[config.mk]
export PLATFORM = asap7
export DESIGN_NAME = branch_resolve_queue
export DESIGN_NICKNAME = d
export VERILOG_FILES = /design/src/rtl/branch_resolve_queue.sv
export SDC_FILE = /design/constraint.sdc
export NUM_CORES = 1
export LEC_CHECK = 0
export BUFFER_PORTS_ARGS = -buffer_cell BUFx2_ASAP7_75t_R
export CAP_MARGIN = 40
export CORE_MARGIN = 1
export CORE_UTILIZATION = 40
export CORNER = WC
export CTS_CLUSTER_SIZE = 12
export DETAILED_ROUTE_END_ITERATION = 10
export GPL_TIMING_DRIVEN = 0
export SLEW_MARGIN = 10
export SYNTH_ARGS = -nofsm -noshare
export SYNTH_HDL_FRONTEND = slang
export SYNTH_SLANG_ARGS = --single-unit
export TNS_END_PERCENT = 10
[constraint.sdc]
# times in ps, capacitances in fF
create_clock -name clk -period 730 [get_ports clk]
set_clock_uncertainty 5 [all_clocks]
set_input_delay 109.5 -clock clk [delete_from_list [all_inputs] [get_ports clk]]
set_output_delay 109.5 -clock clk [all_outputs]
set_load 5 [all_outputs]
[src/rtl/branch_resolve_queue.sv]
// In-order queue of fetch-time predictions; pops the oldest entry at execute,
// compares it with the resolved outcome and drives table-update and redirect strobes.
module branch_resolve_queue #(
   parameter int DEPTH = 4,
   parameter int PC_W  = 32,
   parameter int SUM_W = 9,
   parameter int THETA = 44,
   parameter int CNT_W = 16
) (
   input  logic                     clk,
   input  logic                     rst,
   input  logic                     enq_valid,
   output logic                     enq_ready,
   input  logic [PC_W-1:0]          enq_pc,
   input  logic                     enq_taken,
   input  logic [PC_W-1:0]          enq_target,
   input  logic [SUM_W-1:0]         enq_sum,
   input  logic [1:0]               enq_status,
   input  logic                     res_valid,
   input  logic                     res_taken,
   input  logic [PC_W-1:0]          res_target,
   input  logic                     res_is_branch,
   output logic                     upd_valid,
   output logic [PC_W-1:0]          upd_pc,
   output logic                     upd_train,
   output logic                     upd_bst,
   output logic                     upd_dir,
   output logic                     mispredict,
   output logic [PC_W-1:0]          redirect_pc,
   output logic [$clog2(DEPTH):0]   count,
   output logic [CNT_W-1:0]         mis_cnt,
   output logic                     underflow
);

   localparam int PTR_W = $clog2(DEPTH);
   localparam int CW    = PTR_W + 1;

   localparam logic [0:0] RUN   = 1'b0;
   localparam logic [0:0] FLUSH = 1'b1;

   localparam logic [CW-1:0]    DEPTH_C = CW'(DEPTH);
   localparam logic [SUM_W:0]   THETA_C = (SUM_W + 1)'(THETA);
   localparam logic [PC_W-1:0]  PC_STEP = PC_W'(4);

   logic [PC_W-1:0]  pc_q     [DEPTH];
   logic             taken_q  [DEPTH];
   logic [PC_W-1:0]  target_q [DEPTH];
   logic [SUM_W-1:0] sum_q    [DEPTH];
   logic [1:0]       status_q [DEPTH];

   logic [0:0]       state;
   logic             live;
   logic [PTR_W-1:0] rd_ptr;
   logic [PTR_W-1:0] wr_ptr;

   logic             do_push;
   logic             do_pop;
   logic             no_head;
   logic [PC_W-1:0]  h_pc;
   logic             h_taken;
   logic [PC_W-1:0]  h_target;
   logic [SUM_W-1:0] h_sum;
   logic [1:0]       h_status;
   logic             dir_miss;
   logic             tgt_miss;
   logic             mis;
   logic [SUM_W:0]   sum_ext;
   logic [SUM_W:0]   abs_sum;
   logic             train;
   logic             bst;
   logic [PC_W-1:0]  nxt_pc;

   always_comb begin
      enq_ready = live && (state == RUN) && (count < DEPTH_C);
      do_push   = enq_valid && enq_ready;
      do_pop    = (state == RUN) && res_valid && (count != '0);
      no_head   = (state == RUN) && res_valid && (count == '0);

      h_pc      = pc_q[rd_ptr];
      h_taken   = taken_q[rd_ptr];
      h_target  = target_q[rd_ptr];
      h_sum     = sum_q[rd_ptr];
      h_status  = status_q[rd_ptr];

      dir_miss  = h_taken != res_taken;
      tgt_miss  = h_taken && res_taken && (h_target != res_target);
      mis       = dir_miss || tgt_miss;

      // One extra bit so the most negative sum has a representable magnitude
      sum_ext   = {h_sum[SUM_W-1], h_sum};
      abs_sum   = sum_ext[SUM_W] ? (~sum_ext + 1'b1) : sum_ext;
      train     = res_is_branch && (dir_miss || (abs_sum <= THETA_C));
      bst       = res_is_branch || (h_status != 2'b00);
      nxt_pc    = res_taken ? res_target : (h_pc + PC_STEP);
   end

   always_ff @(posedge clk) begin
      if (do_push) begin
         pc_q[wr_ptr]     <= enq_pc;
         taken_q[wr_ptr]  <= enq_taken;
         target_q[wr_ptr] <= enq_target;
         sum_q[wr_ptr]    <= enq_sum;
         status_q[wr_ptr] <= enq_status;
      end
   end

   always_ff @(posedge clk or negedge rst) begin
      if (!rst) begin
         state       <= RUN;
         live        <= 1'b0;
         rd_ptr      <= '0;
         wr_ptr      <= '0;
         count       <= '0;
         upd_valid   <= 1'b0;
         upd_pc      <= '0;
         upd_train   <= 1'b0;
         upd_bst     <= 1'b0;
         upd_dir     <= 1'b0;
         mispredict  <= 1'b0;
         redirect_pc <= '0;
         mis_cnt     <= '0;
         underflow   <= 1'b0;
      end else begin
         live       <= 1'b1;
         upd_valid  <= do_pop;
         upd_train  <= do_pop && train;
         upd_bst    <= do_pop && bst;
         mispredict <= do_pop && mis;
         if (do_pop) begin
            upd_pc      <= h_pc;
            upd_dir     <= res_taken;
            redirect_pc <= nxt_pc;
         end
         if (no_head)
            underflow <= 1'b1;

         if (state == FLUSH) begin
            state <= RUN;
         end else if (do_pop && mis) begin
            // Wrong-path entries, including any same-cycle push, are discarded
            state  <= FLUSH;
            rd_ptr <= '0;
            wr_ptr <= '0;
            count  <= '0;
            if (mis_cnt != '1)
               mis_cnt <= mis_cnt + CNT_W'(1);
         end else begin
            if (do_push)
               wr_ptr <= wr_ptr + PTR_W'(1);
            if (do_pop)
               rd_ptr <= rd_ptr + PTR_W'(1);
            if (do_push && !do_pop)
               count <= count + CW'(1);
            else if (do_pop && !do_push)
               count <= count - CW'(1);
         end
      end
   end

endmodule

Word level (Yosys, flattened, before mapping)
Memories as Yosys holds them, arrays and structs flattened.
Index checks and enable logic that the tools add are counted.
- register bits after elaboration: 95
- memory bits (writable): 304
- output and inout bits: 90
- input port bits: 114
- memories: 5
- memories (memory ; depth ; bits a word ; rd ports ; clocked after memory_dff ; wr ports ; line ; text):
    pc_q ; 4 ; 32 ; 1 ; 0 ; 1 ; 45 ; logic [PC_W-1:0] pc_q [DEPTH];
    target_q ; 4 ; 32 ; 1 ; 0 ; 1 ; 47 ; logic [PC_W-1:0] target_q [DEPTH];
    sum_q ; 4 ; 9 ; 1 ; 0 ; 1 ; 48 ; logic [SUM_W-1:0] sum_q [DEPTH];
    status_q ; 4 ; 2 ; 1 ; 0 ; 1 ; 49 ; logic [1:0] status_q [DEPTH];
    taken_q ; 4 ; 1 ; 1 ; 0 ; 1 ; 46 ; logic taken_q [DEPTH];
- mux-type cells: 13
- reductions and logical operators: 29
- equality and inequality tests: 3
- $add $sub $neg: 7
- order comparisons: 2
- bitwise gates (word level): 2
- operators by type and width (operator ; count):
    adder 32 x 3 -> 32 bit (second input constant) ; 1
    two-way mux 32 bit ; 1
    != test 32 bit ; 1
    adder 16 x 1 -> 16 bit (second input constant) ; 1
    != test 16 bit (second input constant) ; 1
    logical AND 1 bit ; 14
    adder 10 x 1 -> 10 bit (second input constant) ; 1
    less-or-equal comparator 10 x 6 -> 1 bit (second input constant) ; 1
    two-way mux 10 bit ; 1
    inverter 10 bit ; 1
    two-way mux 3 bit ; 3
    two-way mux 2 bit ; 4
    AND reduction 2 bit ; 3
    nonzero test 2 bit ; 3
    nonzero test 3 bit ; 2
    adder 2 x 1 -> 2 bit (second input constant) ; 2
    two-way mux 1 bit ; 4
    adder 3 x 1 -> 3 bit (second input constant) ; 1
    zero test 3 bit ; 1
    logical OR 1 bit ; 3
    less-than comparator 3 bit (second input constant) ; 1
    AND reduction 3 bit ; 1
    subtractor 3 x 1 -> 3 bit (second input constant) ; 1
    zero test 1 bit ; 2
    other kinds (2) ; 2

Depth between registers and ports, before layout
Gate-level depths: netlist of the first run.
- depth in word-level cells: 9
- mapped depth: 13

Worst setup path before layout of the first run
No wires, ideal clock.
- path kind: reg2reg
- from: register rd_ptr[0]
- to: register upd_train
- cell stages (with the launch flop): 13
- setup slack: 92.2 ps
- required time: 691.7 ps
- clock period less this slack: 637.8 ps
- setup time: 33.3 ps
- arrival: 599.5 ps
- cell sequence: DFFASRHQNx1 -> BUFx6f -> BUFx2 -> BUFx3 -> BUFx2 -> OA211x2 -> AO21x1 -> OA211x2 -> OA21x2 -> OR4x1 -> NAND2x1 -> OA211x2 -> BUFx2
- longest elaborated chain between the ends: 8
- elaborated cells between the ends (all ways): 10
- classes of those cells: add/sub (1); order compare (1); eq/ne (1); mux (1); bitwise (1); reduce/logical (3); memory (2)
- ends and longest elaborated chain (what ; line ; text):
    from (decl) ; 53 ; logic [PTR_W-1:0] rd_ptr;
    from (signal assigned) ; 151 ; rd_ptr <= rd_ptr + PTR_W'(1);
    memory (4 x 9 bit) ; n/a ;
    inverter 10 bit ; 91 ; abs_sum = sum_ext[SUM_W] ? (~sum_ext + 1'b1) : sum_ext;
    adder 10 x 1 -> 10 bit ; 91 ;
    two-way mux 10 bit ; 91 ;
    less-or-equal comparator 10 x 6 -> 1 bit ; 92 ; train = res_is_branch && (dir_miss || (abs_sum <= THETA_C));
    logical OR 1 bit (*) ; 92 ;
    logical AND 1 bit (*) ; 92 ;
    logical AND 1 bit (*) ; 126 ; upd_train <= do_pop && train;
    to (signal assigned) ; 126 ;
    to (decl) ; 25 ; output logic upd_train,
Mark *: on every way between the ends. The rest lies on a longest branch, timed or not.
A chain may end at the register's enable or synchronous reset.

Worst setup path in the final report of the first run
- from: register rd_ptr[1]
- to: register redirect_pc[19]
- longest elaborated chain between the ends: 3
- ends and longest elaborated chain (what ; line ; text):
    memory (4 x 32 bit) ; n/a ;
    adder 32 x 3 -> 32 bit ; 94 ; nxt_pc = res_taken ? res_target : (h_pc + PC_STEP);
    two-way mux 32 bit ; 94 ;
    to (signal assigned) ; 132 ; redirect_pc <= nxt_pc;
    to (decl) ; 29 ; output logic [PC_W-1:0] redirect_pc,
No other way between the ends.

==> flow_summary_export.csv, run 1 <==
group,metric,value,unit
sta,period_needed,726,ps
clock_network,clock_sinks,398,
yosys,syn_inst,2200,
yosys,yosysWarnings,1,
setup_path,cp_cell_sequence,"BUFx6f > BUFx2 > BUFx4f > BUFx3 > AOI211x1 > OA22x2 > AND3x1 > AND4x2 > AND3x1 > OAI21x1 > OA211x2 > BUFx2",
clock_network,root_buffer,"BUFx8",
sta,clock.fmax,1380,MHz
setup_path,worst_ep_arrival_time,839,ps
floorplan,core,707,sq um
final_layout,n_fill_cell,3687,
pwr,ir_worst_vdd,3.74,mV
final_layout,drive_gt1_share,31.6,%
clock_network,clock_latency,133,ps
sta,finalHoldViolCount,0,
pwr,power-per-cell-area,9550,mW/mm^2
yosys,netlist.top_cell.by_area,"DFFHQNx1",
grt,grt_pass1_vias,19100,
yosys,synthTopCellsByArea,"DFFHQNx1 (31%), DFFASRHQNx1 (12%), AO21x1 (11%)",
pwr,power_leakage,3.58,uW
grt,grt_usage,12.3,%
clock_network,cts_tree,"built",
floorplan,fp.dieW,28.8,um
floorplan,num_rows,98,
sta,grt_setup_unrepaired,"yes",
routing,vias_per_cell,7.82,
sta,tightest_slew,119,ps
setup_path,setup.worst_path.class,"reg -> reg",
sta,slew_headroom,62.8,%
floorplan,die-area,830,sq um
setup_path,critPathMaxStageDelay,91,ps
placed_design,place_congestion,0.637,
grt,top_usage_layer,"M2",
yosys,ys.flop_type,"DFFHQNx1",
floorplan,start_util,40.6,%
grt,use_m4,3.92,%
final_layout,area_delta_synth_final,14.5,%
clock_network,clockBufferDepth,3,
routing,wl,8720,um
yosys,ys_seq_area_share,43.2,%
final_layout,nets,2661,
grt,grt_max_degree,42,
yosys,ys_top_cells_by_count,"AO21x1 (376), DFFHQNx1 (304), NOR2x1 (293)",
routing,routed-via-count,21900,
routing,drt_pre_antenna_iters,4,
setup_path,cpMaxStageDelayCell,"DFFASRHQNx1",
routing,routedWlPerCell,3.11,um
yosys,synthArstFlopShare,23.6,%
yosys,yosysMostFrequentCell,"AO21x1",
yosys,synth_area,287,sq um
setup_path,critPathLaunch,"rd_ptr[1]",
hold_path,hold_path.startpoint,"enq_pc[19]",
floorplan,io_pins,204,
setup_path,start_kind,"flop",
routing,drtIter0Drc,516,
floorplan,die_h,28.8,um
setup_path,cp-end-kind,"flop",
hold_path,hp-class,"in -> reg",
setup_path,cp_data_required_time,843,ps
sta,slew_violations,0,
grt,use_m3,23.9,%
routing,drtAntennaViolNets,0,
grt,grt-ovfl-total,0,
yosys,synth_area_per_cell,0.131,sq um
grt,use_m2,29.5,%
flow_run,maxCapViolations,0,
setup_path,r2r-start,"rd_ptr[1]",
final_layout,utilization,46.5,%
sta,finalCritPeriodShare,99.5,%
placed_design,post-dp-hpwl,6550,um
yosys,synth.distinct_cells,44,
grt,grt_first_pass_wirelength,12300,um
clock_network,clk_pin_slew_worst_paths,19,ps
outcome,outcome,"completed",
final_layout,antenna_cells,0,
setup_path,critPathMaxFanout,10,
final_layout,final_area,329,sq um
clock_network,htreeDepth,2,
yosys,synth_seq_cells,398,
placed_design,placed_cell_area,314,sq um
clock_network,cts_buffers,39,
yosys,synth_top_area_share,30.8,%
placed_design,portBuffers,201,
sta,timing.hold.ws,11.3,ps
sta,setup_violations,0,
routing,drc,0,
[critical path: cells and delay by family (launching register included)]
family | cells | cell delay, ps
buffers and inverters | 5 | 241
AO/OA/AOI/OAI | 4 | 197
AND/OR/NAND/NOR | 3 | 165
flip-flops | 1 | 91
[cells in the final DEF, fill, tap and decap left out, types with 42 or more instances in the layout]
| cell | Yosys | final |
|---|---|---|
| INVx1 | 208 | 208 |
| TIEHIx1 | 1 | 95 |
| OR2x2 | 49 | 49 |
| OR3x1 | 46 | 44 |
| NAND2x1 | 138 | 138 |
| BUFx2 | 130 | 332 |
| NOR2x1 | 293 | 293 |
| AND2x2 | 89 | 89 |
| OA211x2 | 108 | 108 |
| AO21x1 | 376 | 372 |
| DFFASRHQNx1 | 94 | 94 |
| OAI21x1 | 42 | 42 |
| OA21x2 | 72 | 72 |
| DFFHQNx1 | 304 | 304 |
[metrics by stage]
stage          power (uW)  setup slack (ps)  cells  TNS, ps
5_1_grt              3230             -3.89   2805    -11.8
6_report             3140              3.74   2805        0
3_5_place_dp         2640             -32.3   2743     -605
2_1_floorplan        2350              92.2   2294        0
4_1_cts              3120             -2.17   2800    -2.17
3_3_place_gp         2630             -34.5   2741     -626
[path summary, 6_finish.rpt]
path | endpoint | slack, ps | depth (start not counted)
worst max-delay path | redirect_pc[19] | 4 | 12
min in group asynchronous | mis_cnt[15] | 21 | 3
worst max register to register | redirect_pc[19] | 4 | 12
max in group asynchronous | upd_pc[18] | 591 | 4
worst min register to register | underflow | 76 | 1
worst min-delay path | pc_q[3][19] | 11 | 2
[kinds of logic after synthesis]
logic type / count (synthesis) / synth area share, %
XOR/XNOR: 41 / 2.31
AO/OA/AOI/OAI: 687 / 24.7
other: 1 / 0.0152
adder cells (fa/ha/maj): 1 / 0.0710
AND/OR/NAND/NOR: 709 / 22.3
flip-flops: 398 / 43.2
buffers and inverters: 363 / 7.34
[what timing repair did]
| action | in CTS | in global routing |
|---|---|---|
| hold buffers | 2 | 0 |
| setup buffers | 1 | 4 |
| pin swaps | 0 | 2 |
| endpoints found under the hold margin | 14 | 0 |
| endpoints found under the setup margin | 37 | 26 |
| gates resized for setup | 18 | 23 |
| gates cloned | 0 | 1 |
[registers in the layout (all words and copies together) (netlist names)]
name,cells
pc_q,128
target_q,128
sum_q,36
redirect_pc,32
upd_pc,32
mis_cnt,16
status_q,8
taken_q,4
count,3
rd_ptr,2
wr_ptr,2
live,1
mispredict,1
underflow,1
upd_bst,1
upd_dir,1
upd_train,1
upd_valid,1
[area by class of cell]
cell class / count / area [sq um] / area share (%)
buffer: 154 / 12.7 / 3.84
clock inverter: 2 / 0.467 / 0.142
inverter: 209 / 9.16 / 2.78
sequential: 398 / 124 / 37.8
timing repair buffer: 211 / 16.2 / 4.92
clock buffer: 52 / 12.7 / 3.87
tie: 95 / 4.16 / 1.26
multi-input combinational: 1438 / 142 / 43.2
tap: 246 / 7.17 / 2.18
[routing by layer]
layer  vias to the layer above  share of wire, %  routed length [um]
M1                        7897                 -                   -
M2                       12400                39                3390
M3                        1460                46                4010
M4                         227                12                1040
M5                           4               3.2                 282
M6                           0             0.011                   1
M7                           -                 0                   0
[power breakdown]
group | switching (uW) | internal, uW
registers | 177 | 972
logic | 780 | 733
clock network | 197 | 282
total | 1150 | 1990
Power figures use the tool's default switching activity.
==> run 2: changes to the inputs <==
--- a/config.mk
+++ b/config.mk
@@ -13,6 +13,7 @@
 export CTS_CLUSTER_SIZE = 12
 export DETAILED_ROUTE_END_ITERATION = 10
 export GPL_TIMING_DRIVEN = 0
+export PLACE_DENSITY = 0.71
 export SLEW_MARGIN = 10
 export SYNTH_ARGS = -nofsm -noshare
 export SYNTH_HDL_FRONTEND = slang
==> run 2 against run 1 <==
Effect of this change:
- first-iteration DRC count down 19%
- clock power up 3%
- utilization up 0.064 points
- wire length down 2.7%
- die area unchanged
- register-to-register slack worse by 2 ps
- via count up 0.40%
- sequential power about the same
- combinational power about the same
- final cell count up 0.11%
- clock-buffer cell count up 2
- setup slack worse by 2.2 ps
- highest routed layer is now M5
==> flow_summary_export.csv, run 2 (synthesis results as in run 1) <==
group,metric,value,unit
sta,timing.hold.ws,9.40,ps
routing,wl_m2,3020,um
clock_network,htreeDepth,2,
final_layout,final_cell_mix,"AO21x1 (371), BUFx2 (329), DFFHQNx1 (304)",
routing,routed-via-count,22000,
setup_path,cp_data_required_time,817,ps
final_layout,drive_gt1_share,31.7,%
pwr,p_comb_share,47.9,%
final_layout,seq_area,124,sq um
placed_design,post-dp-hpwl,6440,um
pwr,seqPwrFrac,36.5,%
placed_design,dp_worst_setup_slack,-22.5,ps
sta,slew_headroom,55.9,%
grt,grt_first_pass_wirelength,12100,um
final_layout,reg.largest.list,"pc_q (128), target_q (128), sum_q (36)",
pwr,power-per-cell-area,9570,mW/mm^2
clock_network,root_buffer,"BUFx8",
floorplan,start_util,40.6,%
final_layout,final_cells,2808,
sta,grt_setup_unrepaired,"yes",
pwr,power.internal,2000,uW
final_layout,nets,2663,
floorplan,die_h,28.8,um
placed_design,portBuffers,201,
grt,grt_pass1_vias,19500,
final_layout,antenna_cells,0,
outcome,outcome,"completed",
grt,grt-ovfl-total,0,
floorplan,io_pins,204,
routing,wl_m4,1160,um
pwr,ir_worst_vdd,3.61,mV
routing,drc,0,
sta,slew_violations,0,
final_layout,utilization,46.6,%
final_layout,area_delta_synth_final,14.7,%
setup_path,setup.worst_path.class,"reg -> reg",
setup_path,cp-end-kind,"flop",
clock_network,cts_buffers,39,
routing,top_layer,"M5",
clock_network,clockBufferDepth,3,
clock_network,clk_pin_slew_worst_paths,19,ps
clock_network,cts_tree,"built",
floorplan,fp.dieW,28.8,um
floorplan,num_rows,98,
floorplan,die-area,830,sq um
routing,vias_per_cell,7.85,
pwr,p_switching,1150,uW
final_layout,multi_input_area,142,sq um
pwr,pwr-share-clk,15.6,%
routing,drt_pre_antenna_iters,4,
setup_path,worst_ep_arrival_time,816,ps
sta,period_needed,728,ps
clock_network,clock_latency,134,ps
sta,fin_ws,1.59,ps
routing,wl_m3,3910,um
routing,drtAntennaViolNets,0,
grt,grt_usage,11.9,%
hold_path,hp-class,"in -> reg",
hold_path,min_path_cells,2,
sta,tns,0,ps
final_layout,n_fill_cell,3477,
placed_design,dp_cells,2743,
routing,routedWlPerCell,3.02,um
setup_path,r2r_cells,10,
sta,finalCritPeriodShare,99.8,%
routing,drtIter0Drc,417,
grt,grt_max_degree,39,
sta,clock.fmax,1370,MHz
sta,setup_violations,0,
pwr,switching_share,36.4,%
setup_path,start_kind,"flop",
sta,finalHoldViolCount,0,
pwr,power_leakage,3.58,uW
floorplan,core,707,sq um
setup_path,critPathMaxFanout,10,
sta,tightest_slew,141,ps
final_layout,layout_commonest_cell,"AO21x1",
flow_run,maxCapViolations,0,
placed_design,place_congestion,0.610,
clock_network,clock_sinks,398,
routing,wl,8490,um
==> run 2: cell count changes in the layout (fill, tap and decap cells not counted), sizes merged <==
cell / change
INV: -1
BUF: +4
==> run 2: layer usage <==
layer	GRT usage, %	up-vias
M4	3.99	248
M3	23.2	1752
M2	27.7	12100
M5	3.69	0
M1	-	7900
M6	0	0
M7	0	-
==> run 2: path summary, 6_finish.rpt <==
kind,from,end,slack (ps)
max in group asynchronous,rst,upd_pc[19],597
worst max-delay path,rd_ptr[1],wr_ptr[1],2
worst min-delay path,enq_target[21],target_q[1][21],9
worst max register to register,rd_ptr[1],wr_ptr[1],2
worst min register to register,underflow,underflow,76
min in group asynchronous,rst,count[1],19
==> run 2: repair_timing <==
item                                    CTS  global route
gates resized for setup                  16            29
setup buffers                             1             6
gates cloned                              0             1
endpoints found under the setup margin   31            29
pin swaps                                 0             1
hold buffers                              2             0
hold endpoints to repair                 21             0
==> run 2: worst max-delay path, stage by stage (launching register included) <==
cell and delay (ps):
DFFASRHQNx1 121, INVx2 40, BUFx2 69, BUFx3 70, AOI211x1 35, OR4x1 76
OR3x1 69, OR3x2 80, OA21x2 48, BUFx6f 36, AOI21x1 22
==> run 2: power groups by stage <==
stage / registers [uW] / clock network, uW / logic, uW
2_1_floorplan: 1140 / 0 / 1210
3_3_place_gp: 1160 / 0 / 1450
3_5_place_dp: 1160 / 0 / 1470
4_1_cts: 1150 / 491 / 1480
5_1_grt: 1160 / 509 / 1570
6_report: 1150 / 492 / 1510
==> run 2: cell type report <==
| cell class | instances | share of cell area (%) |
|---|---|---|
| repair buffers | 213 | 4.89 |
| clock inverters | 1 | 0.0973 |
| tie cells | 95 | 1.26 |
| plain buffers | 154 | 3.85 |
| inverters | 209 | 2.78 |
| clock buffers | 54 | 4.06 |
| flip-flops and latches | 398 | 37.7 |
| well taps | 246 | 2.18 |
| multi-input cells | 1438 | 43.2 |
==> run 2: stage by stage <==
| stage | power [uW] | area [sq um] |
|---|---|---|
| 3_5_place_dp | 2630 | 314 |
| 2_1_floorplan | 2350 | 292 |
| 3_3_place_gp | 2610 | 313 |
| 6_report | 3150 | 330 |
| 5_1_grt | 3240 | 330 |
| 4_1_cts | 3120 | 328 |
==> run 3: changes to the inputs <==
--- a/config.mk
+++ b/config.mk
@@ -10,6 +10,7 @@
 export CORE_MARGIN = 1
 export CORE_UTILIZATION = 40
 export CORNER = WC
+export CTS_BUF_LIST = BUFx4_ASAP7_75t_R BUFx8_ASAP7_75t_R
 export CTS_CLUSTER_SIZE = 12
 export DETAILED_ROUTE_END_ITERATION = 10
 export GPL_TIMING_DRIVEN = 0
==> run 3 against run 2 <==
Effect of this change:
- wire length down 0.31%
- via count shrank 0.13%
- sequential cell count stayed put
- setup slack better by 8.1 ps
- register-to-register slack improved by 8 ps
- worst hold slack better by 5.1 ps
- fmax is 1.1% higher
- combinational power barely moved
- final cell count increased by 1.1%
- critical path type unchanged
- clock-buffer cell count rose by 23
- global-route usage barely moved
- non-clock buffer count is 1 lower
==> flow_summary_export.csv, run 3 (synthesis results as in run 1) <==
group,metric,value,unit
sta,grt_setup_unrepaired,"no",
setup_path,cp-end-kind,"flop",
sta,finalHoldViolCount,0,
final_layout,antenna_cells,0,
grt,grt_pass1_vias,19600,
clock_network,clockBufferDepth,3,
pwr,power,3100,uW
routing,wl_m4,1190,um
final_layout,layout_commonest_cell,"AO21x1",
final_layout,nets,2671,
final_layout,area_delta_synth_final,14.5,%
setup_path,worst_ep_arrival_time,806,ps
routing,drtIter0Drc,386,
placed_design,placed_cell_area,314,sq um
final_layout,utilization,46.5,%
grt,grt-ovfl-total,0,
sta,slew_headroom,61.0,%
setup_path,setup.worst_path.class,"reg -> reg",
sta,tightest_slew,125,ps
hold_path,hp-class,"in -> reg",
final_layout,final_area,329,sq um
clock_network,htreeDepth,2,
setup_path,r2r-start,"rd_ptr[1]",
routing,drtAntennaViolNets,0,
placed_design,post-dp-hpwl,6440,um
sta,finalCritPeriodShare,98.7,%
clock_network,clock_latency,129,ps
setup_path,r2r_end,"redirect_pc[26]",
final_layout,drive_gt1_share,32.4,%
grt,grt_usage,11.9,%
floorplan,start_util,40.6,%
hold_path,min_path_cells,2,
placed_design,dp_worst_setup_slack,-22.5,ps
placed_design,portBuffers,201,
final_layout,reg.largest.list,"pc_q (128), target_q (128), sum_q (36)",
sta,slew_violations,0,
pwr,ir_worst_vdd,3.87,mV
setup_path,critPathLaunch,"rd_ptr[1]",
setup_path,cp_data_required_time,815,ps
sta,fin_ws,9.72,ps
sta,clock.fmax,1390,MHz
placed_design,place_congestion,0.610,
setup_path,critPathMaxFanout,10,
clock_network,cts_tree,"built",
routing,wl_m3,3920,um
hold_path,hold_path.startpoint,"enq_target[18]",
hold_path,hold_path_end,"target_q[0][18]",
grt,grt_first_pass_wirelength,12100,um
clock_network,clk_pin_slew_worst_paths,24,ps
setup_path,start_kind,"flop",
clock_network,cts_buffers,48,
routing,routedWlPerCell,2.98,um
routing,vias_per_cell,7.75,
routing,wl_m2,2980,um
clock_network,root_buffer,"BUFx8",
sta,setup_violations,0,
floorplan,core,707,sq um
final_layout,final_cell_mix,"AO21x1 (371), BUFx2 (316), DFFHQNx1 (304)",
pwr,power_leakage,3.54,uW
floorplan,num_rows,98,
pwr,power-per-cell-area,9420,mW/mm^2
routing,routed-via-count,22000,
flow_run,maxCapViolations,0,
setup_path,r2r_setup_slack,10,ps
routing,wl,8460,um
sta,period_needed,720,ps
sta,timing.hold.ws,14.5,ps
setup_path,r2r_cells,11,
grt,grt_max_degree,39,
outcome,outcome,"completed",
routing,drt_pre_antenna_iters,4,
floorplan,die_h,28.8,um
clock_network,clock_sinks,398,
floorplan,fp.dieW,28.8,um
routing,drc,0,
floorplan,io_pins,204,
floorplan,die-area,830,sq um
==> run 3: critical path: stages (launching register included) <==
cell and delay (ps):
DFFASRHQNx1 127, BUFx3 65, BUFx3 56, BUFx3 57, AOI211x1 50, OA22x2 51
AND3x1 38, AND4x2 75, BUFx4f 50, AOI21x1 19, OR3x1 54, AOI22x1 23
==> run 3: what timing repair did <==
action	in CTS	in global routing
hold endpoints to repair	21	21
pin swaps	0	0
setup buffers	0	6
gates resized for setup	14	33
hold buffers	1	1
gates cloned	0	1
endpoints found under the setup margin	29	27
==> run 3: worst max path at each step <==
stage                 endpoint  cells past startpoint  slack (ps)
5_1_grt        redirect_pc[26]                     11           1
6_report       redirect_pc[26]                     11          10
3_3_place_gp   redirect_pc[26]                     10         -20
3_5_place_dp   redirect_pc[26]                     10         -22
2_1_floorplan        upd_train                     12          92
4_1_cts        redirect_pc[26]                     12          -5
==> run 3: per-layer routing <==
| metal | vias up | share of wire [%] | GRT usage (%) |
|---|---|---|---|
| M7 | - | 0 | 0 |
| M6 | 0 | 0 | 0 |
| M5 | 4 | 4.4 | 3.58 |
| M4 | 249 | 14 | 4.17 |
| M3 | 1739 | 46 | 23.2 |
| M2 | 12100 | 35 | 27.6 |
| M1 | 7940 | - | - |
==> run 3: where the power goes <==
part / switching (uW) / internal (uW)
Clock: 185 / 261
Sequential: 178 / 968
Combinational: 773 / 735
Total: 1140 / 1960
==> run 3: layout make-up <==
type / count / area [sq um]
Tie cell: 95 / 4.16
Tap cell: 246 / 7.17
Sequential cell: 398 / 124
Fill cell: 3525 / 378
Clock buffer: 77 / 12.6
Timing Repair Buffer: 212 / 16.0
Clock inverter: 10 / 0.700
Inverter: 209 / 9.16
Buffer: 154 / 12.7
Multi-Input combinational cell: 1438 / 142
==> run 3: metrics by stage <==
step                instances  TNS, ps
floorplan                2294        0
global placement         2741     -228
detailed placement       2743     -292
CTS                      2831    -5.68
global route             2839        0
finish                   2839        0
